This run uses the ASAP7 PDK with modified .lib files. The gates' delay, capacitance and power values were changed, so the results differ from those of the original ASAP7. The other PDK files (.lef, .gds, wire RC) are unchanged.

[src/rtl/ifmap_window_read_ctrl.sv]
// IFMap window read controller: streams buffer words into a circular spad,
// tracks completed rows in a descriptor queue and exposes WIN_ROWS-row windows.
module ifmap_window_read_ctrl #(
    parameter int SPAD_DEPTH = 16,
    parameter int ADDR_W     = $clog2(SPAD_DEPTH),
    parameter int MAX_ROWS   = 4,
    parameter int WIN_ROWS   = 3,
    parameter int STRIDE     = 1,
    parameter int ROW_W      = $clog2(MAX_ROWS + 1)
) (
    input  logic              clk,
    input  logic              rst,
    input  logic              init,
    input  logic              stall,
    input  logic              clr_addr,
    input  logic              buf_valid,
    input  logic              start_row,
    input  logic              end_row,
    input  logic              done,
    output logic              ren_buf,
    output logic              wen_spad,
    output logic [ADDR_W-1:0] spad_waddr,
    output logic              win_valid,
    output logic [ADDR_W-1:0] win_start,
    output logic [ADDR_W-1:0] win_end,
    output logic [ROW_W-1:0]  rows_held,
    output logic              spad_full,
    output logic              protocol_err
);
    localparam int OCC_W  = $clog2(SPAD_DEPTH + 1);
    localparam int QIDX_W = (MAX_ROWS > 1) ? $clog2(MAX_ROWS) : 1;

    typedef enum logic [1:0] {S_IDLE, S_FILL, S_WINDOW} state_t;

    state_t              state, state_n;
    logic [ADDR_W-1:0]   wptr, wptr_n;
    logic [OCC_W-1:0]    occ, occ_n;
    logic [QIDX_W-1:0]   head, tail, head_n;
    logic [ROW_W-1:0]    rows, rows_n;
    logic                row_open;
    logic [ADDR_W-1:0]   open_start;
    logic [ADDR_W-1:0]   q_start [MAX_ROWS];
    logic [ADDR_W-1:0]   q_end   [MAX_ROWS];
    logic                err;

    logic                queue_full, accept, done_acc, push, err_set;
    logic                anchor_ok;
    logic [ADDR_W-1:0]   anchor, push_start;
    logic [OCC_W-1:0]    a_ext, o_ext, freed;

    // base < MAX_ROWS and off <= MAX_ROWS, so one conditional subtract wraps it
    function automatic logic [QIDX_W-1:0] qidx(input logic [QIDX_W-1:0] base, input int off);
        int s;
        s = int'(base) + off;
        if (s >= MAX_ROWS) s = s - MAX_ROWS;
        return QIDX_W'(s);
    endfunction

    assign queue_full = (rows == ROW_W'(MAX_ROWS));
    assign spad_full  = (occ == OCC_W'(SPAD_DEPTH));
    assign win_valid  = (state == S_WINDOW);
    assign accept     = buf_valid & ~stall & (state != S_IDLE) & ~spad_full
                        & ~(start_row & queue_full);
    assign done_acc   = done & win_valid & ~stall;
    assign push       = accept & end_row & (row_open | start_row);
    assign push_start = start_row ? wptr : open_start;
    assign tail       = qidx(head, int'(rows));
    assign head_n     = qidx(head, STRIDE);
    assign wptr_n     = (wptr == ADDR_W'(SPAD_DEPTH - 1)) ? '0 : wptr + 1'b1;

    assign err_set = ~stall & ((done & ~win_valid)
                     | (accept & start_row & row_open)
                     | (accept & ~row_open & ~start_row));

    // New oldest-word anchor after a pop: next queued row, else the open row,
    // else nothing survives and every resident word is released.
    always_comb begin
        anchor_ok = 1'b0;
        anchor    = '0;
        if (int'(rows) > STRIDE) begin
            anchor_ok = 1'b1;
            anchor    = q_start[head_n];
        end else if (row_open) begin
            anchor_ok = 1'b1;
            anchor    = open_start;
        end
        a_ext = OCC_W'(anchor);
        o_ext = OCC_W'(q_start[head]);
        if (!anchor_ok)
            freed = occ;
        else if (a_ext >= o_ext)
            freed = a_ext - o_ext;
        else
            freed = a_ext + OCC_W'(SPAD_DEPTH) - o_ext;
    end

    always_comb begin
        occ_n  = occ;
        rows_n = rows;
        if (accept) occ_n = occ_n + 1'b1;
        if (done_acc) occ_n = occ_n - freed;
        if (push) rows_n = rows_n + 1'b1;
        if (done_acc) rows_n = rows_n - ROW_W'(STRIDE);
    end

    always_comb begin
        state_n = state;
        case (state)
            S_IDLE:   if (init && !stall) state_n = S_FILL;
            S_FILL:   if (int'(rows_n) >= WIN_ROWS) state_n = S_WINDOW;
            S_WINDOW: if (int'(rows_n) < WIN_ROWS) state_n = S_FILL;
            default:  state_n = S_IDLE;
        endcase
    end

    always_ff @(posedge clk or negedge rst) begin
        if (!rst) begin
            state      <= S_IDLE;
            wptr       <= '0;
            occ        <= '0;
            head       <= '0;
            rows       <= '0;
            row_open   <= 1'b0;
            open_start <= '0;
            for (int i = 0; i < MAX_ROWS; i++) begin
                q_start[i] <= '0;
                q_end[i]   <= '0;
            end
        end else if (clr_addr) begin
            state    <= S_IDLE;
            wptr     <= '0;
            occ      <= '0;
            head     <= '0;
            rows     <= '0;
            row_open <= 1'b0;
        end else if (!stall) begin
            state <= state_n;
            occ   <= occ_n;
            rows  <= rows_n;
            if (done_acc) head <= head_n;
            if (accept) begin
                wptr <= wptr_n;
                if (start_row) open_start <= wptr;
                if (end_row && (row_open || start_row))
                    row_open <= 1'b0;
                else if (start_row)
                    row_open <= 1'b1;
            end
            if (push) begin
                q_start[tail] <= push_start;
                q_end[tail]   <= wptr;
            end
        end
    end

    always_ff @(posedge clk or negedge rst) begin
        if (!rst)
            err <= 1'b0;
        else if (err_set)
            err <= 1'b1;
    end

    assign ren_buf      = accept;
    assign wen_spad     = accept;
    assign spad_waddr   = wptr;
    assign rows_held    = rows;
    assign protocol_err = err;
    assign win_start    = win_valid ? q_start[head] : '0;
    assign win_end      = win_valid ? q_end[qidx(head, WIN_ROWS - 1)] : '0;

endmodule

[config.mk]
export PLATFORM = asap7
export DESIGN_NAME = ifmap_window_read_ctrl
export DESIGN_NICKNAME = d
export VERILOG_FILES = /design/src/rtl/ifmap_window_read_ctrl.sv
export SDC_FILE = /design/constraint.sdc
export NUM_CORES = 1
export LEC_CHECK = 0
export ABC_AREA = 1
export BC_NLDM_LIB_FILES = /design/modified/asap7sc7p5t_AO_RVT_FF_nldm_211120.lib /design/modified/asap7sc7p5t_INVBUF_RVT_FF_nldm_220122.lib /design/modified/asap7sc7p5t_OA_RVT_FF_nldm_211120.lib /design/modified/asap7sc7p5t_SIMPLE_RVT_FF_nldm_211120.lib /design/modified/asap7sc7p5t_SEQ_RVT_FF_nldm_220123.lib
export CAP_MARGIN = 20
export CORE_ASPECT_RATIO = 0.8
export CORE_UTILIZATION = 50
export CORNER = BC
export DETAILED_ROUTE_END_ITERATION = 10
export DONT_BUFFER_PORTS = 1
export GPL_TIMING_DRIVEN = 0
export HOLD_SLACK_MARGIN = 15.0
export PLACE_DENSITY = 0.67
export SLEW_MARGIN = 10
export SYNTH_ARGS = -nofsm -noshare
export SYNTH_HDL_FRONTEND = slang
export SYNTH_SLANG_ARGS = --single-unit
[constraint.sdc]
# times in ps, capacitances in fF
create_clock -name clk -period 623 [get_ports clk]
set_input_delay 62.3 -clock clk [delete_from_list [all_inputs] [get_ports clk]]
set_output_delay 62.3 -clock clk [all_outputs]
set_load 2 [all_outputs]
[asap7_excerpts/config.mk]
# From asap7/config.mk (excerpt)
# A value set with ?= is a default, which the design's own settings replace.
export DONT_USE_CELLS          = *x1p*_ASAP7* *xp*_ASAP7*
export DONT_USE_CELLS          += SDF* ICG*
export PLACE_DENSITY ?= 0.60
export MIN_ROUTING_LAYER       ?= M2
export MIN_CLK_ROUTING_LAYER   ?= M4
export MAX_ROUTING_LAYER       ?= M7
[asap7_excerpts/tech.lef]
# From asap7/lef/asap7_tech_1x_201209.lef (excerpt)
LAYER M2
  TYPE ROUTING ;
  DIRECTION HORIZONTAL ;
  WIDTH 0.018 ;
  PITCH 0.045 0.036 ;
END M2
LAYER M3
  TYPE ROUTING ;
  DIRECTION VERTICAL ;
  PITCH 0.036 ;
  WIDTH 0.018 ;
END M3
LAYER M4
  TYPE ROUTING ;
  DIRECTION HORIZONTAL ;
  PITCH 0.048 ;
  WIDTH 0.024 ;
END M4
LAYER M5
  TYPE ROUTING ;
  DIRECTION VERTICAL ;
  PITCH 0.048 ;
  WIDTH 0.024 ;
END M5
LAYER M6
  TYPE ROUTING ;
  DIRECTION HORIZONTAL ;
  PITCH 0.064 ;
  WIDTH 0.032 ;
END M6
LAYER M7
  TYPE ROUTING ;
  DIRECTION VERTICAL ;
  PITCH 0.064 ;
  WIDTH 0.032 ;
  TYPE ROUTING ;
  DIRECTION VERTICAL ;
END M7
# From asap7/lef/asap7sc7p5t_28_R_1x_220121a.lef (excerpt)
SITE asap7sc7p5t
  CLASS CORE ;
  SIZE 0.054 BY 0.270 ;
END asap7sc7p5t
[asap7_excerpts/setRC.tcl]
# From asap7/setRC.tcl (excerpt)
# kohm/um and fF/um, for estimates until the routed wires are extracted.
set_layer_rc -layer M2 -resistance 4.62311E-02 -capacitance 1.84542E-01
set_layer_rc -layer M3 -resistance 3.63251E-02 -capacitance 1.53955E-01
set_layer_rc -layer M4 -resistance 2.03083E-02 -capacitance 1.89434E-01
set_layer_rc -layer M5 -resistance 1.93005E-02 -capacitance 1.71593E-01
set_layer_rc -layer M6 -resistance 1.18619E-02 -capacitance 1.76146E-01
set_layer_rc -layer M7 -resistance 1.25311E-02 -capacitance 1.47030E-01
set_wire_rc -signal -resistance 3.23151E-02 -capacitance 1.73323E-01
set_wire_rc -clock -resistance 5.13971E-02 -capacitance 1.44549E-01
[asap7_excerpts/modified/cells.lib]
/* modified .lib (not the original values) */
/* An excerpt, not the whole library; the values are the modified ones that the flow read. It holds,
   for a selection of cell families, the type with the most instances after synthesis of the first
   run. It also covers part of the worst setup path after layout of the first run. Some of that
   path's arcs have their delay table, with only the index points near the path's slews and loads.
   Where several tables fit an arc's edges, the slowest sets its delay; tables that set no delay on
   this path are left out. Further tables are examples, with their first few index points only.
   Units and nominal conditions, the same in each file, are given once. Other cells, attributes and
   tables are omitted. */
/* /design/modified/asap7sc7p5t_AO_RVT_FF_nldm_211120.lib (modified) */
library (asap7sc7p5t_AO_RVT_FF_nldm_211120) {
  delay_model : table_lookup;
  capacitive_load_unit (1,ff);
  leakage_power_unit : "1pW";
  time_unit : "1ps";
  voltage_unit : "1V";
  nom_voltage : 0.77;
  lu_table_template (delay_template_7x7_x1) {
    variable_1 : input_net_transition;
    variable_2 : total_output_net_capacitance;
  }
  power_lut_template (power_template_7x7_x1) {
    variable_1 : input_transition_time;
    variable_2 : total_output_net_capacitance;
  }
  cell (AO21x1_ASAP7_75t_R) {
    area : 0.08748;
    leakage_power () {
      value : 78.7345;
    }
    pin (Y) {
      direction : output;
      function : "(A1 * A2) + (B)";
      timing () {
        related_pin : "A2";
        timing_sense : positive_unate;
        timing_type : combinational;
        cell_rise (delay_template_7x7_x1) {
          index_1 ("5, 10, 20");
          index_2 ("1.44, 2.88, 5.76");
          values ( \
            "8.64993, 11.0494, 15.5903", \
            "9.46378, 11.8657, 16.4096", \
            "10.777, 13.1958, 17.7086" \
          );
        }
      }
      internal_power () {
        related_pin : "B";
        when : "(!A1 * !A2)";
        rise_power (power_template_7x7_x1) {
          index_1 ("5, 10, 20");
          index_2 ("0.72, 1.44");
          values ( \
            "0.143247, 0.149986", \
            "0.136369, 0.141915", \
            "0.132342, 0.137369" \
          );
        }
      }
    }
    pin (A1) {
      direction : input;
      capacitance : 0.81221;
    }
    pin (A2) {
      direction : input;
      capacitance : 0.830767;
    }
    pin (B) {
      direction : input;
      capacitance : 0.831147;
    }
  }
}
/* /design/modified/asap7sc7p5t_INVBUF_RVT_FF_nldm_220122.lib (modified) */
library (asap7sc7p5t_INVBUF_RVT_FF_nldm_211120) {
  lu_table_template (delay_template_7x7_x1) {
    variable_1 : input_net_transition;
    variable_2 : total_output_net_capacitance;
  }
  cell (BUFx2_ASAP7_75t_R) {
    area : 0.0729;
    leakage_power () {
      value : 83.4995;
    }
    pin (Y) {
      direction : output;
      function : "A";
    }
    pin (A) {
      direction : input;
      capacitance : 0.82517;
    }
  }
  cell (BUFx3_ASAP7_75t_R) {
    area : 0.08748;
    pin (Y) {
      direction : output;
      function : "A";
      timing () {
        related_pin : "A";
        timing_sense : positive_unate;
        timing_type : combinational;
        cell_rise (delay_template_7x7_x1) {
          index_1 ("5, 10, 20");
          index_2 ("11.52, 23.04, 46.08");
          values ( \
            "12.6751, 18.7418, 30.7736", \
            "13.5532, 19.6207, 31.6507", \
            "15.1385, 21.2081, 33.2471" \
          );
        }
      }
    }
    pin (A) {
      direction : input;
      capacitance : 0.991724;
    }
  }
  cell (INVx1_ASAP7_75t_R) {
    area : 0.04374;
    leakage_power () {
      value : 34.5732;
    }
    pin (Y) {
      direction : output;
      function : "!A";
    }
    pin (A) {
      direction : input;
      capacitance : 0.738413;
    }
  }
  cell (INVx2_ASAP7_75t_R) {
    area : 0.05832;
    pin (Y) {
      direction : output;
      function : "!A";
      timing () {
        related_pin : "A";
        timing_sense : negative_unate;
        timing_type : combinational;
        cell_fall (delay_template_7x7_x1) {
          index_1 ("5, 10, 20");
          index_2 ("1.44, 2.88");
          values ( \
            "4.02683, 5.58398", \
            "5.03001, 6.93023", \
            "6.32506, 8.86108" \
          );
        }
      }
    }
    pin (A) {
      direction : input;
      capacitance : 1.42609;
    }
  }
}
/* /design/modified/asap7sc7p5t_OA_RVT_FF_nldm_211120.lib (modified) */
library (asap7sc7p5t_OA_RVT_FF_nldm_211120) {
  lu_table_template (delay_template_7x7_x1) {
    variable_1 : input_net_transition;
    variable_2 : total_output_net_capacitance;
  }
  cell (OA21x2_ASAP7_75t_R) {
    area : 0.10206;
    leakage_power () {
      value : 94.7144;
    }
    pin (Y) {
      direction : output;
      function : "(A1 * B) + (A2 * B)";
    }
    pin (A1) {
      direction : input;
      capacitance : 0.735845;
    }
    pin (A2) {
      direction : input;
      capacitance : 0.771703;
    }
    pin (B) {
      direction : input;
      capacitance : 0.757222;
    }
  }
  cell (OAI21x1_ASAP7_75t_R) {
    area : 0.11664;
    pin (Y) {
      direction : output;
      function : "(!A1 * !A2) + (!B)";
      timing () {
        related_pin : "B";
        timing_sense : negative_unate;
        timing_type : combinational;
        when : "(!A1 * A2)";
        cell_fall (delay_template_7x7_x1) {
          index_1 ("5, 10");
          index_2 ("1.44, 2.88, 5.76");
          values ( \
            "4.37136, 5.99016, 9.19474", \
            "5.15199, 6.76374, 9.99015" \
          );
        }
      }
    }
    pin (A1) {
      direction : input;
      capacitance : 1.47466;
    }
    pin (A2) {
      direction : input;
      capacitance : 1.28391;
    }
    pin (B) {
      direction : input;
      capacitance : 1.64088;
    }
  }
}
/* /design/modified/asap7sc7p5t_SIMPLE_RVT_FF_nldm_211120.lib (modified) */
library (asap7sc7p5t_SIMPLE_RVT_FF_nldm_250407) {
  lu_table_template (delay_template_7x7) {
    variable_1 : input_net_transition;
    variable_2 : total_output_net_capacitance;
  }
  power_lut_template (power_template_7x7) {
    variable_1 : input_transition_time;
    variable_2 : total_output_net_capacitance;
  }
  cell (AND2x2_ASAP7_75t_R) {
    area : 0.08748;
    cell_leakage_power : 87.7339;
    leakage_power () {
      value : 87.7339;
    }
    pin (Y) {
      direction : output;
      function : "(A * B)";
      timing () {
        related_pin : "B";
        timing_sense : positive_unate;
        timing_type : combinational;
        cell_rise (delay_template_7x7) {
          index_1 ("10, 20, 40, 80");
          index_2 ("1.44, 2.88, 5.76");
          values ( \
            "9.28429, 10.7346, 13.2469", \
            "10.8309, 12.2805, 14.8046", \
            "12.876, 14.3548, 16.9083", \
            "15.5365, 17.0424, 19.6151" \
          );
        }
      }
    }
    pin (A) {
      direction : input;
      capacitance : 0.684288;
    }
    pin (B) {
      direction : input;
      capacitance : 0.698183;
    }
  }
  cell (FAx1_ASAP7_75t_R) {
    area : 0.20412;
    cell_leakage_power : 228.325;
    leakage_power () {
      value : 228.325;
    }
    pin (CON) {
      direction : output;
      function : "(!A * !B) + (!A * !CI) + (!B * !CI)";
    }
    pin (SN) {
      direction : output;
      function : "(A * B * !CI) + (A * !B * CI) + (!A * B * CI) + (!A * !B * !CI)";
      timing () {
        related_pin : "A";
        timing_sense : positive_unate;
        timing_type : combinational;
        when : "(!B * CI)";
        cell_rise (delay_template_7x7) {
          index_1 ("10, 20");
          index_2 ("1.44, 2.88, 5.76");
          values ( \
            "26.6347, 39.7173, 65.7451", \
            "28.0078, 41.1971, 67.2682" \
          );
        }
      }
    }
    pin (A) {
      direction : input;
      capacitance : 2.59497;
    }
    pin (B) {
      direction : input;
      capacitance : 2.84731;
    }
    pin (CI) {
      direction : input;
      capacitance : 2.09714;
    }
  }
  cell (NAND2x1_ASAP7_75t_R) {
    area : 0.08748;
    cell_leakage_power : 64.9903;
    leakage_power () {
      value : 64.9903;
    }
    pin (Y) {
      direction : output;
      function : "(!A) + (!B)";
      timing () {
        related_pin : "B";
        timing_sense : negative_unate;
        timing_type : combinational;
        cell_rise (delay_template_7x7) {
          index_1 ("20, 40, 80");
          index_2 ("0.72, 1.44, 2.88");
          values ( \
            "5.92726, 7.5756, 10.1862", \
            "7.86452, 10.0241, 13.4514", \
            "10.7673, 13.6108, 18.1037" \
          );
        }
      }
    }
    pin (A) {
      direction : input;
      capacitance : 1.45662;
    }
    pin (B) {
      direction : input;
      capacitance : 1.45874;
    }
  }
  cell (NOR2x1_ASAP7_75t_R) {
    area : 0.08748;
    cell_leakage_power : 66.057;
    leakage_power () {
      value : 66.057;
    }
    pin (Y) {
      direction : output;
      function : "(!A * !B)";
      internal_power () {
        related_pin : "B";
        rise_power (power_template_7x7) {
          index_1 ("5, 10, 20");
          index_2 ("0.72, 1.44");
          values ( \
            "0.821716, 0.840705", \
            "0.800602, 0.816351", \
            "0.796871, 0.804862" \
          );
        }
      }
    }
    pin (A) {
      direction : input;
      capacitance : 1.38359;
    }
    pin (B) {
      direction : input;
      capacitance : 1.40232;
    }
  }
  cell (NOR2x2_ASAP7_75t_R) {
    area : 0.1458;
    pin (Y) {
      direction : output;
      function : "(!A * !B)";
      timing () {
        related_pin : "B";
        timing_sense : negative_unate;
        timing_type : combinational;
        cell_rise (delay_template_7x7) {
          index_1 ("10, 20");
          index_2 ("2.88, 5.76, 11.52");
          values ( \
            "6.41827, 8.98075, 14.0068", \
            "8.06553, 11.0818, 16.1336" \
          );
        }
      }
    }
    pin (A) {
      direction : input;
      capacitance : 2.67755;
    }
    pin (B) {
      direction : input;
      capacitance : 2.82776;
    }
  }
  cell (OR4x1_ASAP7_75t_R) {
    area : 0.10206;
    cell_leakage_power : 94.9232;
    leakage_power () {
      value : 94.9232;
    }
    pin (Y) {
      direction : output;
      function : "(A) + (B) + (C) + (D)";
      timing () {
        related_pin : "A";
        timing_sense : positive_unate;
        timing_type : combinational;
        cell_rise (delay_template_7x7) {
          index_1 ("5, 10, 20");
          index_2 ("0.72, 1.44, 2.88");
          values ( \
            "9.16288, 11.0548, 14.6029", \
            "10.4721, 12.3663, 15.9247", \
            "12.2768, 14.2087, 17.7975" \
          );
        }
      }
    }
    pin (A) {
      direction : input;
      capacitance : 0.926271;
    }
    pin (B) {
      direction : input;
      capacitance : 0.865239;
    }
    pin (C) {
      direction : input;
      capacitance : 0.863391;
    }
    pin (D) {
      direction : input;
      capacitance : 0.888925;
    }
  }
  cell (TIEHIx1_ASAP7_75t_R) {
    area : 0.04374;
    cell_leakage_power : 1.25403;
    leakage_power () {
      value : 1.25403;
    }
    pin (H) {
      direction : output;
      function : "1";
    }
  }
  cell (XOR2x2_ASAP7_75t_R) {
    area : 0.16038;
    cell_leakage_power : 203.459;
    leakage_power () {
      value : 203.459;
    }
    pin (Y) {
      direction : output;
      function : "(A * !B) + (!A * B)";
      timing () {
        related_pin : "B";
        timing_sense : negative_unate;
        timing_type : combinational;
        when : "A";
        cell_fall (delay_template_7x7) {
          index_1 ("5, 10, 20");
          index_2 ("1.44, 2.88");
          values ( \
            "10.6211, 11.806", \
            "11.1296, 12.3153", \
            "11.9642, 13.153" \
          );
        }
      }
    }
    pin (A) {
      direction : input;
      capacitance : 1.13524;
    }
    pin (B) {
      direction : input;
      capacitance : 1.23318;
    }
  }
}
/* /design/modified/asap7sc7p5t_SEQ_RVT_FF_nldm_220123.lib (modified) */
library (asap7sc7p5t_SEQ_RVT_FF_nldm_220123) {
  lu_table_template (delay_template_7x7) {
    variable_1 : input_net_transition;
    variable_2 : total_output_net_capacitance;
  }
  power_lut_template (passive_power_template_7x1) {
    variable_1 : input_transition_time;
  }
  cell (DFFASRHQNx1_ASAP7_75t_R) {
    area : 0.37908;
    leakage_power () {
      value : 177.324;
    }
    pin (QN) {
      direction : output;
      function : "IQN";
      timing () {
        related_pin : "CLK";
        timing_sense : non_unate;
        timing_type : rising_edge;
        cell_rise (delay_template_7x7) {
          index_1 ("10, 20");
          index_2 ("0.72, 1.44, 2.88");
          values ( \
            "20.3833, 22.2605, 25.3517", \
            "21.8184, 23.6959, 26.7868" \
          );
        }
      }
    }
    pin (CLK) {
      direction : input;
      capacitance : 0.548436;
      internal_power () {
        when : "(!D * !RESETN * !SETN * !QN)";
        rise_power (passive_power_template_7x1) {
          index_1 ("5, 10");
          values ( \
            "0.284325, 0.280211" \
          );
        }
      }
    }
    pin (D) {
      direction : input;
      capacitance : 0.679538;
    }
    pin (RESETN) {
      direction : input;
      capacitance : 0.875171;
    }
    pin (SETN) {
      direction : input;
      capacitance : 1.26926;
    }
    ff (IQN,IQNN) {
      clear : "!SETN";
      clocked_on : "CLK";
      next_state : "!D";
      preset : "!RESETN";
    }
  }
}
(results with the modified .lib)
# After elaboration in Yosys (flattened, before gate mapping)
# Cells that the tools add are included.
dict set report totals {
  regBits 54
  out_inout_bits 20
}
dict set report op_classes {
  eq_ne 9
  n_lt_le_gt_ge 12
  muxes 51
  addsub 14
  reduce_logical 16
  n_bitwise 29
}
# op n
set op_table {}
lappend op_table {{4-bit two-way mux} 16}
lappend op_table {{16-bit bitwise mux} 2}
lappend op_table {{5-bit two-way mux} 6}
lappend op_table {{4-bit binary-select mux with 2-bit select} 3}
lappend op_table {{2-bit two-way mux} 11}
lappend op_table {{3-bit greater-or-equal comparator (second input constant)} 6}
lappend op_table {{1-bit bitwise AND} 15}
lappend op_table {{3-bit two-way mux} 4}
lappend op_table {{2-bit NOT with 3-bit output} 4}
lappend op_table {{3-bit AND reduction} 3}
lappend op_table {{4-bit demux with 2-bit select} 1}
lappend op_table {{1-bit two-way mux} 7}
lappend op_table {{1-bit NOT} 7}
lappend op_table {{3-bit != test (second input constant)} 2}
lappend op_table {{2-bit one-hot mux with 3 select lines} 1}
lappend op_table {{2-bit nonzero test} 3}
lappend op_table {{2-bit by 1-bit subtractor with 2-bit output (second input constant)} 3}
lappend op_table {{4-bit by 5-bit adder with 5-bit output (second input constant)} 1}
lappend op_table {{5-bit by 1-bit adder with 5-bit output (second input constant)} 1}
lappend op_table {{5-bit == test (second input constant)} 1}
lappend op_table {{4-bit by 4-bit subtractor with 5-bit output} 1}
lappend op_table {{5-bit by 4-bit subtractor with 5-bit output} 1}
lappend op_table {{5-bit subtractor} 1}
lappend op_table {{2-bit by 3-bit adder with 4-bit output} 1}
lappend op_table {{other kinds (25)} 30}

# Logic depth before layout (Yosys ltp)
# Gate-level depths: netlist of the first run.
dict set report logic_depth {
  ltp_word 16
  ltp_mapped 19
  depth_no_buf 18
}

# Worst setup path before layout of the first run
# Ideal clock, no wire load.
dict set report synth_timing {
  path_type {register -> register}
  startpoint {register head[0]}
  endpoint {register occ[4]}
  t_arrival_ps 232.3
  setup_ps 7.8
  n_path_buf 2
  path_stages_with_launch 19
  period_less_slack_ps 240.1
  slack_ps 382.9
  cell_sequence {DFFASRHQNx1 > BUFx3 > INVx2 > BUFx2 > NAND2x1 > AO21x1 > AO21x1 > OAI21x1 > NOR2x2 > FAx1 > NOR2x1 > AO21x1 > FAx1 > FAx1 > FAx1 > AND2x2 > XOR2x2 > XOR2x2 > NOR2x1}
}
dict set report synth_via {
  elab_chain_cells 16
  word_cells_on_any_way 23
  cone_classes {6 x add/sub; 2 x order compare; 13 x mux; 2 x bitwise}
}
# item line_no
set synth_lines {}
lappend synth_lines {{start: declaration} 38} ;# logic [QIDX_W-1:0] head, tail, head_n;
lappend synth_lines {{start signal: assignment} 140} ;# if (done_acc) head <= head_n;
lappend synth_lines {{2-bit by 1-bit adder with 3-bit output} 54} ;# s = int'(base) + off;
lappend synth_lines {{3-bit greater-or-equal comparator / 2-bit by 1-bit subtractor with 2-bit output (equally long branches)} 55} ;# if (s >= MAX_ROWS) s = s - MAX_ROWS;
lappend synth_lines {{2-bit two-way mux} 55}
lappend synth_lines {{2-bit NOT with 3-bit output (implied by the code)} 82} ;# anchor = q_start[head_n];
lappend synth_lines {{4-bit binary-select mux with 2-bit select} 82}
lappend synth_lines {{4-bit two-way mux (implied by the code) (2 in series)} 82}
lappend synth_lines {{4-bit two-way mux} 80} ;# if (int'(rows) > STRIDE) begin
lappend synth_lines {{4-bit by 5-bit adder with 5-bit output} 94} ;# freed = a_ext + OCC_W'(SPAD_DEPTH) - o_ext;
lappend synth_lines {{5-bit by 4-bit subtractor with 5-bit output} 94}
lappend synth_lines {{5-bit two-way mux *} 91} ;# else if (a_ext >= o_ext)
lappend synth_lines {{5-bit two-way mux *} 89} ;# if (!anchor_ok)
lappend synth_lines {{5-bit subtractor *} 101} ;# if (done_acc) occ_n = occ_n - freed;
lappend synth_lines {{5-bit two-way mux *} 101}
lappend synth_lines {{5-bit two-way mux *} 136} ;# end else if (!stall) begin
lappend synth_lines {{5-bit two-way mux *} 129} ;# end else if (clr_addr) begin
lappend synth_lines {{end signal: assignment} 138} ;# occ <= occ_n;
lappend synth_lines {{end: declaration} 37} ;# logic [OCC_W-1:0] occ, occ_n;
# Mark *: on every way between the ends. The rest lies on a longest branch, timed or not. The select of a mux whose other input is x is not followed.
# A chain may end at the register's enable or synchronous reset.

# Worst setup path after layout of the first run
# Ends and elaborated chain as after synthesis.

# Use of the excerpt's cells after synthesis of the first run
# cell_type n total_area_um2
set synth_cell_usage {}
lappend synth_cell_usage {AO21x1 71 6.211}
lappend synth_cell_usage {DFFASRHQNx1 54 20.470}
lappend synth_cell_usage {INVx1 45 1.968}
lappend synth_cell_usage {NOR2x1 41 3.587}
lappend synth_cell_usage {NAND2x1 30 2.624}
lappend synth_cell_usage {OA21x2 22 2.245}
lappend synth_cell_usage {OAI21x1 16 1.866}
lappend synth_cell_usage {AND2x2 16 1.400}
lappend synth_cell_usage {XOR2x2 14 2.245}
lappend synth_cell_usage {BUFx2 10 0.729}
lappend synth_cell_usage {INVx2 6 0.350}
lappend synth_cell_usage {NOR2x2 5 0.729}
lappend synth_cell_usage {OR4x1 5 0.510}
lappend synth_cell_usage {FAx1 4 0.816}
lappend synth_cell_usage {BUFx3 4 0.350}
lappend synth_cell_usage {TIEHIx1 1 0.044}
lappend synth_cell_usage {{types not in the excerpt (22)} 61 7.654}
lappend synth_cell_usage {{all cells} 405 53.800}

# Slew, load and delay along the final worst setup path of the first run
# Loads are pin plus wire capacitance. Wire resistance can move a delay away from a plain table lookup.
dict set report layout_launch {
  path_type {register -> register}
  launch_clock_arrival_ps 27.2
}
# cell_type arc edges wire_delay_in_ps input_transition_ps load_fF arc_delay_ps
set layout_arcs {}
lappend layout_arcs {DFFASRHQNx1 {CLK to QN} {rise to rise} 0.0 14.9 1.03 21.9}
lappend layout_arcs {BUFx3 {A to Y} {rise to rise} 0.1 8.1 13.77 13.5}
lappend layout_arcs {INVx2 {A to Y} {rise to fall} 1.7 20.0 2.37 7.9}
lappend layout_arcs {BUFx2 {A to Y} {fall to fall} 0.1 9.8 12.14 15.3}
lappend layout_arcs {NAND2x1 {B to Y} {fall to rise} 2.9 23.1 0.86 6.5}
lappend layout_arcs {AO21x1 {A1 to Y} {rise to rise} 0.1 8.0 0.98 8.0}
lappend layout_arcs {AO21x1 {A2 to Y} {rise to rise} 0.1 5.4 2.11 9.7}
lappend layout_arcs {OAI21x1 {B to Y} {rise to fall} 0.3 9.5 4.67 8.5}
lappend layout_arcs {NOR2x2 {B to Y} {fall to rise} 0.4 14.8 4.91 9.1}
lappend layout_arcs {FAx1 {A to SN} {rise to rise} 0.3 13.4 1.46 27.2}
lappend layout_arcs {NOR2x1 {A to Y} {rise to fall} 0.1 28.0 0.96 8.6}
lappend layout_arcs {AO21x1 {B to Y} {fall to fall} 0.1 9.0 2.89 12.9}
lappend layout_arcs {FAx1 {B to CON} {fall to rise} 0.1 10.6 2.40 19.0}
lappend layout_arcs {FAx1 {CI to CON} {rise to fall} 0.3 31.3 3.14 21.6}
lappend layout_arcs {FAx1 {B to CON} {fall to rise} 0.4 30.9 1.01 17.9}
lappend layout_arcs {AND2x2 {B to Y} {rise to rise} 0.1 23.0 1.33 11.0}
lappend layout_arcs {XOR2x2 {B to Y} {rise to rise} 0.1 4.9 1.33 12.9}
lappend layout_arcs {XOR2x2 {B to Y} {rise to fall} 0.1 4.8 1.61 10.7}
lappend layout_arcs {NOR2x1 {B to Y} {fall to rise} 0.2 5.0 0.77 4.1}
dict set report layout_capture {
  t_arrival_ps 280.7
  required_ps 643.6
  slack_ps 362.9
}

(results with the modified .lib)
==> flow_metrics.tcl, run 1 <==
set metrics [dict create \
    outcome "finished clean" \
    cts_max_level 2 \
    rows 34 \
    critPathLaunchType "flip-flop" \
    cts_made_buffers 5 \
    grt_max_degree 55 \
    crit_required_ps 644 \
    synth.area.top_cells "DFFASRHQNx1, AO21x1, NOR2x1" \
    seq_area_frac_synth 0.380 \
    cts_resized 0 \
    relSlewSlack 0.749 \
    drtIter0Drc 87 \
    synth_comb_area_leader "compound AO/OA/AOI/OAI gates" \
    synth-seq-cells 54 \
    synthesis.instances 405 \
    ant_nets 0 \
    avgRoutedWirePerCell_um 2.06 \
    setup_ws_ps 363 \
    synth_compound_area_frac 0.252 \
    path_max_fanout 10 \
    synthSimpleGateAreaFrac 0.212 \
    cp.arrival_ps 281 \
    wl_um 1100 \
    fin_nets 478 \
    r2r_start "head[0]" \
    io_buffers 0 \
    die_w_um 13.6 \
    p_leak_nw 34.1 \
    initial_core_util 0.507 \
    drcViolationCount 0 \
    cts_setup_buffers 0 \
    n_antenna_cell 0 \
    reg2reg_to "occ[4]" \
    hold_class "reg2reg" \
    root_buffer "BUFx4" \
    yosysWarnings 1 \
    grt_pass1_wl_um 1710 \
    synth_top_cell_area_share 0.380 \
    io_pins 29 \
    endpoint_kind "flip-flop" \
    period_share 0.417 \
    tns_ps 0 \
    dieHeight_um 11.3 \
    die_area_um2 153 \
    drive_gt1_frac 0.217 \
    synth-xor-area-share 0.0545 \
    holdPathEnd "q_start[2]" \
    rr_worst_depth 18 \
    rsz0062_at_grt "false" \
    ys_types 38 \
    peakVddDrop_mv 2.36 \
    via_per_inst 7.01 \
    clk_pin_slew_ps 15 \
    hold_viol_final 0 \
    cts.hold.buffers_added 0 \
    fin_skew_ps 2.61 \
    core_um2 106 \
    finalSetupViolations 0 \
    synth_area_per_cell_um2 0.133 \
    overflow 0 \
    clkLatencyLatePin_ps 28 \
    synthTopCellsByCount "AO21x1, DFFASRHQNx1, INVx1" \
    synthArstFlopShare 1.00 \
    place_congestion 0.565 \
    synth_ff_type "DFFASRHQNx1" \
    min_period_ps 260 \
    synth_fa_ha_area_frac 0.0152 \
    grt_pass1_vias 3406 \
    synthToLayoutAreaGrowth_pct 10.7 \
    reg2reg_slack_ps 363 \
    num_vias 3742 \
    cts_sinks 54 \
    synth_area_um2 53.8 \
    firstDrtPassIters 3 \
    cap_violations 0 \
    grt_use_total 0.0897 \
    fmax_ghz 3.84 \
    nFillCells 604 \
    min_path_cells 1 \
    powerDensity_nw_per_um2 8420 \
    holdCritStartpoint "q_start[2]" \
    cts_tree "done" \
    slew_viol_final 0 \
    dp_slack_ps 366 \
    yosys.area.top_type "DFFASRHQNx1" \
    synthMostInstantiatedCell "AO21x1" \
    dp_hpwl_um 808 \
    clk_path_buf_depth 2 \
    tightest_slew_ps 80.2 \
    critical_path_class "reg2reg" \
]
## flip-flops by register name, summed over array words and instances (netlist names)
signal	flops
q_end	16
row_open	1
head	2
q_start	16
state	2
protocol_err	1
open_start	4
occ	5
rows_held	3
spad_waddr	4
## worst max path at each step
stage	startpoint	endpoint	slack [ps]	cells after the start
final	head[0]	occ[4]	363	18
after CTS	head[0]	occ[4]	363	18
after detailed placement	head[0]	occ[4]	366	18
after floorplan	head[0]	occ[4]	383	18
after global routing	head[0]	occ[4]	355	18
after global placement	head[0]	occ[4]	370	18
## cells in the final DEF, fill, tap and decap left out, types with 2 or more instances in the layout
cell type / count
AO21x1: 71
DFFASRHQNx1: 54
TIEHIx1: 54
INVx1: 45
NOR2x1: 41
NAND2x1: 30
OA21x2: 22
AND2x2: 16
OAI21x1: 16
AND3x1: 14
XOR2x2: 14
BUFx2: 10
AOI21x1: 10
INVx2: 6
NOR2x2: 5
OR4x1: 5
BUFx4: 5
BUFx3: 4
NAND3x1: 4
FAx1: 4
AO22x1: 3
OA211x2: 3
AOI211x1: 2
INVx5: 2
NAND2x2: 2
INVx3: 2
AO32x1: 2
AOI22x1: 2
AO221x1: 2
AND4x1: 2
BUFx5: 2
BUFx12f: 2
XOR2x1: 2
BUFx24: 2
## critical path: stages, from the launching register on
cell and delay (ps):
DFFASRHQNx1 22, BUFx3 13, INVx2 8, BUFx2 15
NAND2x1 7, AO21x1 8, AO21x1 10, OAI21x1 8
NOR2x2 9, FAx1 27, NOR2x1 9, AO21x1 13
FAx1 19, FAx1 22, FAx1 18, AND2x2 11
XOR2x2 13, XOR2x2 11, NOR2x1 4
## power breakdown
group | internal (mW) | switching (mW)
combinational | 0.109 | 0.150
sequential | 0.117 | 0.0272
clock | 0.0470 | 0.0510
## metrics by stage
step	cells	power [mW]	utilization	cell area (um2)	hold slack, ps
4_1_cts	534	0.503	0.561	59.6	23.8
5_1_grt	534	0.517	0.561	59.6	24.6
2_1_floorplan	458	0.383	-	56.1	21.8
3_5_place_dp	526	0.405	0.548	58.1	23.7
6_report	534	0.502	0.561	59.6	24.2
3_3_place_gp	526	0.402	0.548	58.1	23.4
## logic make-up after synthesis
family / after synthesis
other cells: 1
flops: 54
xor+xnor: 18
simple gates: 121
fa+ha+maj: 4
compound gates: 134
buf+inv: 73
## routing by layer
layer / vias up / track usage / routed length [um]
M7: - / 0 / 0
M6: 0 / 0 / 0
M5: 0 / 0.0146 / 23
M4: 29 / 0.0204 / 95
M3: 196 / 0.173 / 525
M2: 2136 / 0.230 / 454
M1: 1381 / - / -
## layout make-up
cell class	count	area, um2	area share
multi-input combinational	277	28.7	0.482
sequential	54	20.5	0.344
inverter	54	2.60	0.0436
tie	54	2.36	0.0397
buffer	19	1.98	0.0333
tap	68	1.98	0.0333
clock buffer	7	1.39	0.0233
clock inverter	1	0.0729	0.00122
(Power assumes the default switching activity.)
==> run 2: changes to the inputs <==
--- a/config.mk
+++ b/config.mk
@@ -5,7 +5,7 @@
 export SDC_FILE = /design/constraint.sdc
 export NUM_CORES = 1
 export LEC_CHECK = 0
-export ABC_AREA = 1
+export ABC_AREA = 0
 export BC_NLDM_LIB_FILES = /design/modified/asap7sc7p5t_AO_RVT_FF_nldm_211120.lib /design/modified/asap7sc7p5t_INVBUF_RVT_FF_nldm_220122.lib /design/modified/asap7sc7p5t_OA_RVT_FF_nldm_211120.lib /design/modified/asap7sc7p5t_SIMPLE_RVT_FF_nldm_211120.lib /design/modified/asap7sc7p5t_SEQ_RVT_FF_nldm_220123.lib
 export CAP_MARGIN = 20
 export CORE_ASPECT_RATIO = 0.8
@@ -15,7 +15,7 @@
 export DONT_BUFFER_PORTS = 1
 export GPL_TIMING_DRIVEN = 0
 export HOLD_SLACK_MARGIN = 15.0
-export PLACE_DENSITY = 0.67
+export PLACE_DENSITY = 0.69
 export SLEW_MARGIN = 10
 export SYNTH_ARGS = -nofsm -noshare
 export SYNTH_HDL_FRONTEND = slang
==> constraint.sdc (replaced) <==
# times in ps, capacitances in fF
create_clock -name clk -period 220 [get_ports clk]
set_input_delay 22 -clock clk [delete_from_list [all_inputs] [get_ports clk]]
set_output_delay 22 -clock clk [all_outputs]
set_load 2 [all_outputs]
(results with the modified .lib)
==> run 2 against run 1 <==
Against the previous run: the flow now finishes with violations (negative hold slack, negative setup slack); combinational power down 16%; power rose by 38%; via count is 11% higher; flip-flop and latch count stayed put; synthesized cell count grew 6.7%; maximum frequency shrank 9.6%; clock skew about the same; sequential share of layout area fell by 1.8 points.
==> flow_metrics.tcl, run 2 <==
set metrics [dict create \
    p_leak_nw 38.3 \
    endpoint_kind "flip-flop" \
    rsz0062_at_grt "true" \
    synth.area.top_cells "DFFASRHQNx1, NAND2x1, OA21x2" \
    drcViolationCount 0 \
    wl_um 1190 \
    clk_pin_slew_ps 15 \
    critical_path_class "reg2reg" \
    die_w_um 13.8 \
    tightest_slew_ps 175 \
    cp.arrival_ps 308 \
    synth_ff_type "DFFASRHQNx1" \
    firstDrtPassIters 4 \
    synth-seq-cells 54 \
    drive_gt1_frac 0.337 \
    grt_pass1_wl_um 1900 \
    place_congestion 0.567 \
    outcome "finished with violations" \
    p_seq_frac 0.398 \
    grt_max_degree 55 \
    synthMostInstantiatedCell "INVx1" \
    core_um2 108 \
    finalSetupViolations 3 \
    crit_required_ps 240 \
    synth_compound_area_frac 0.233 \
    cap_violations 0 \
    via_per_inst 7.14 \
    root_buffer "BUFx4" \
    synth_fa_ha_area_frac 0.0171 \
    io_pins 29 \
    synthTopCellsByCount "INVx1, DFFASRHQNx1, NAND2x1" \
    nFillCells 617 \
    hold_viol_final 2 \
    mostFrequentLayoutCells "DFFASRHQNx1, TIEHIx1, INVx1, NAND2x1, OA21x2" \
    comb_power_share 0.314 \
    fin_nets 528 \
    rows 34 \
    grt_use_total 0.0934 \
    drtIter0Drc 105 \
    n_antenna_cell 0 \
    postLayoutCellArea_um2 62.8 \
    peakVddDrop_mv 3.83 \
    synthArstFlopShare 1.00 \
    powerDensity_nw_per_um2 11000 \
    p_sw_mw 0.290 \
    reg_top3 "q_end (16), q_start (16), occ (5)" \
    ant_nets 0 \
    synthToLayoutAreaGrowth_pct 13.3 \
    overflow 0 \
    yosys.area.top_type "DFFASRHQNx1" \
    clkLatencyLatePin_ps 28 \
    ys_types 37 \
    synth_comb_area_leader "simple AND/OR/NAND/NOR gates" \
    critPathLaunchType "flip-flop" \
    grt_pass1_vias 3773 \
    switching_share 0.419 \
    setup_ws_ps -67.7 \
    seq_area_frac_synth 0.369 \
    synth_area_um2 55.4 \
    dieHeight_um 11.4 \
    yosysWarnings 1 \
    relSlewSlack 0.453 \
    whs_ps -9.12 \
    clk_path_buf_depth 2 \
    p_total_mw 0.692 \
    dp_slack_ps -73.4 \
    cts_tree "done" \
    synth_top_cell_area_share 0.369 \
    io_buffers 0 \
    cts_made_buffers 5 \
    hold_class "in2reg" \
    num_vias 4169 \
    fmax_ghz 3.48 \
    die_area_um2 157 \
    synthSimpleGateAreaFrac 0.253 \
    dpl_cell_area_um2 60.0 \
    synthesis.instances 432 \
    final_util 0.584 \
    initial_core_util 0.515 \
    cts.hold.buffers_added 16 \
    tns_ps -109 \
    path_max_fanout 6 \
    min_period_ps 288 \
    synth-xor-area-share 0.0463 \
    fin_skew_ps 2.64 \
    period_share 1.31 \
    violations "negative hold slack, negative setup slack" \
    cts_sinks 54 \
    synth_area_per_cell_um2 0.128 \
    avgRoutedWirePerCell_um 2.03 \
    slew_viol_final 0 \
    clock_power_share 0.288 \
    dp_hpwl_um 852 \
    intPower_mw 0.402 \
    cts_max_level 2 \
]
-- run 2: cell types whose count changed after synthesis, sizes merged, moves of 14 or more --
cell | previous run | this run
XOR2 | 16 | 2
OR3 | 0 | 18
AO21 | 71 | 36
NAND2 | 32 | 50
NOR2 | 46 | 27
OA21 | 22 | 38
OA211 | 3 | 24
-- run 2: metrics by stage --
step                      instances  hold slack (ps)
after detailed placement        553             14.9
after global routing            584            -9.81
after global placement          553             14.9
after floorplan                 485             13.0
after CTS                       582            -9.39
final                           584            -9.12
-- run 2: worst max-delay path, stage by stage (launching register included) --
cell and delay [ps]:
DFFASRHQNx1 33, AND2x4 11, OR3x2 29, OR3x4 38, INVx3 10, XNOR2x2 12, AND3x1 11, INVx2 5
FAx1 18, FAx1 19, FAx1 22, INVx1 9, OR3x1 18, OA21x2 7, OA21x2 10, OR3x1 20
AOI21x1 5
-- run 2: cell families (layout without fill, tap and decap cells) --
kind of cell / after synthesis / after routing
AOI/OAI and AO/OA: 119 / 119
xor gates and xnor gates: 16 / 16
adders and majority gates: 5 / 5
buffers and inverters: 83 / 114
DFF: 54 / 54
other: 1 / 54
and+or+nand+nor: 154 / 154
-- run 2: worst paths after layout --
check	start	end	slack [ps]	cells past startpoint
min in group asynchronous	rst	state[0]	4	1
max in group asynchronous	rst	occ[3]	162	1
min	clr_addr	occ[4]	-9	1
max	state[1]	occ[4]	-68	16
max reg2reg	state[1]	occ[4]	-68	16
min reg2reg	q_end[11]	q_end[11]	28	2
-- run 2: layout make-up --
class | instances | area, um2 | share of cell area
Inverter | 57 | 2.60 | 0.0413
Multi-Input combinational cell | 294 | 30.6 | 0.487
Tap cell | 68 | 1.98 | 0.0316
Timing Repair Buffer | 23 | 1.78 | 0.0283
Buffer | 26 | 2.03 | 0.0323
Clock buffer | 6 | 0.627 | 0.00998
Tie cell | 54 | 2.36 | 0.0376
Sequential cell | 54 | 20.5 | 0.326
Clock inverter | 2 | 0.394 | 0.00626
-- run 2: per-layer routing --
layer	global-route usage	part of all wire	wire length [um]	vias up
M1	-	-	-	1544
M2	0.243	0.39	466	2330
M3	0.174	0.46	550	269
M4	0.0231	0.12	144	26
M5	0.0177	0.023	27	0
M6	0	0	0	0
M7	0	0	0	-
-- run 2: repair_timing --
action                                 in CTS  in global routing
endpoints found under the hold margin      67                  2
gates resized for setup                     0                  3
cloned                                      0                  0
setup endpoints to repair                   4                  4
setup buffers                               5                  2
pin swaps                                   5                  7
-- run 2: power groups by stage --
stage          clock network, mW  logic [mW]  registers [mW]
6_report                   0.199       0.218           0.275
5_1_grt                    0.210       0.227           0.277
4_1_cts                    0.201       0.213           0.275
3_5_place_dp                   0       0.199           0.280
3_3_place_gp                   0       0.197           0.280
2_1_floorplan                  0       0.185           0.277
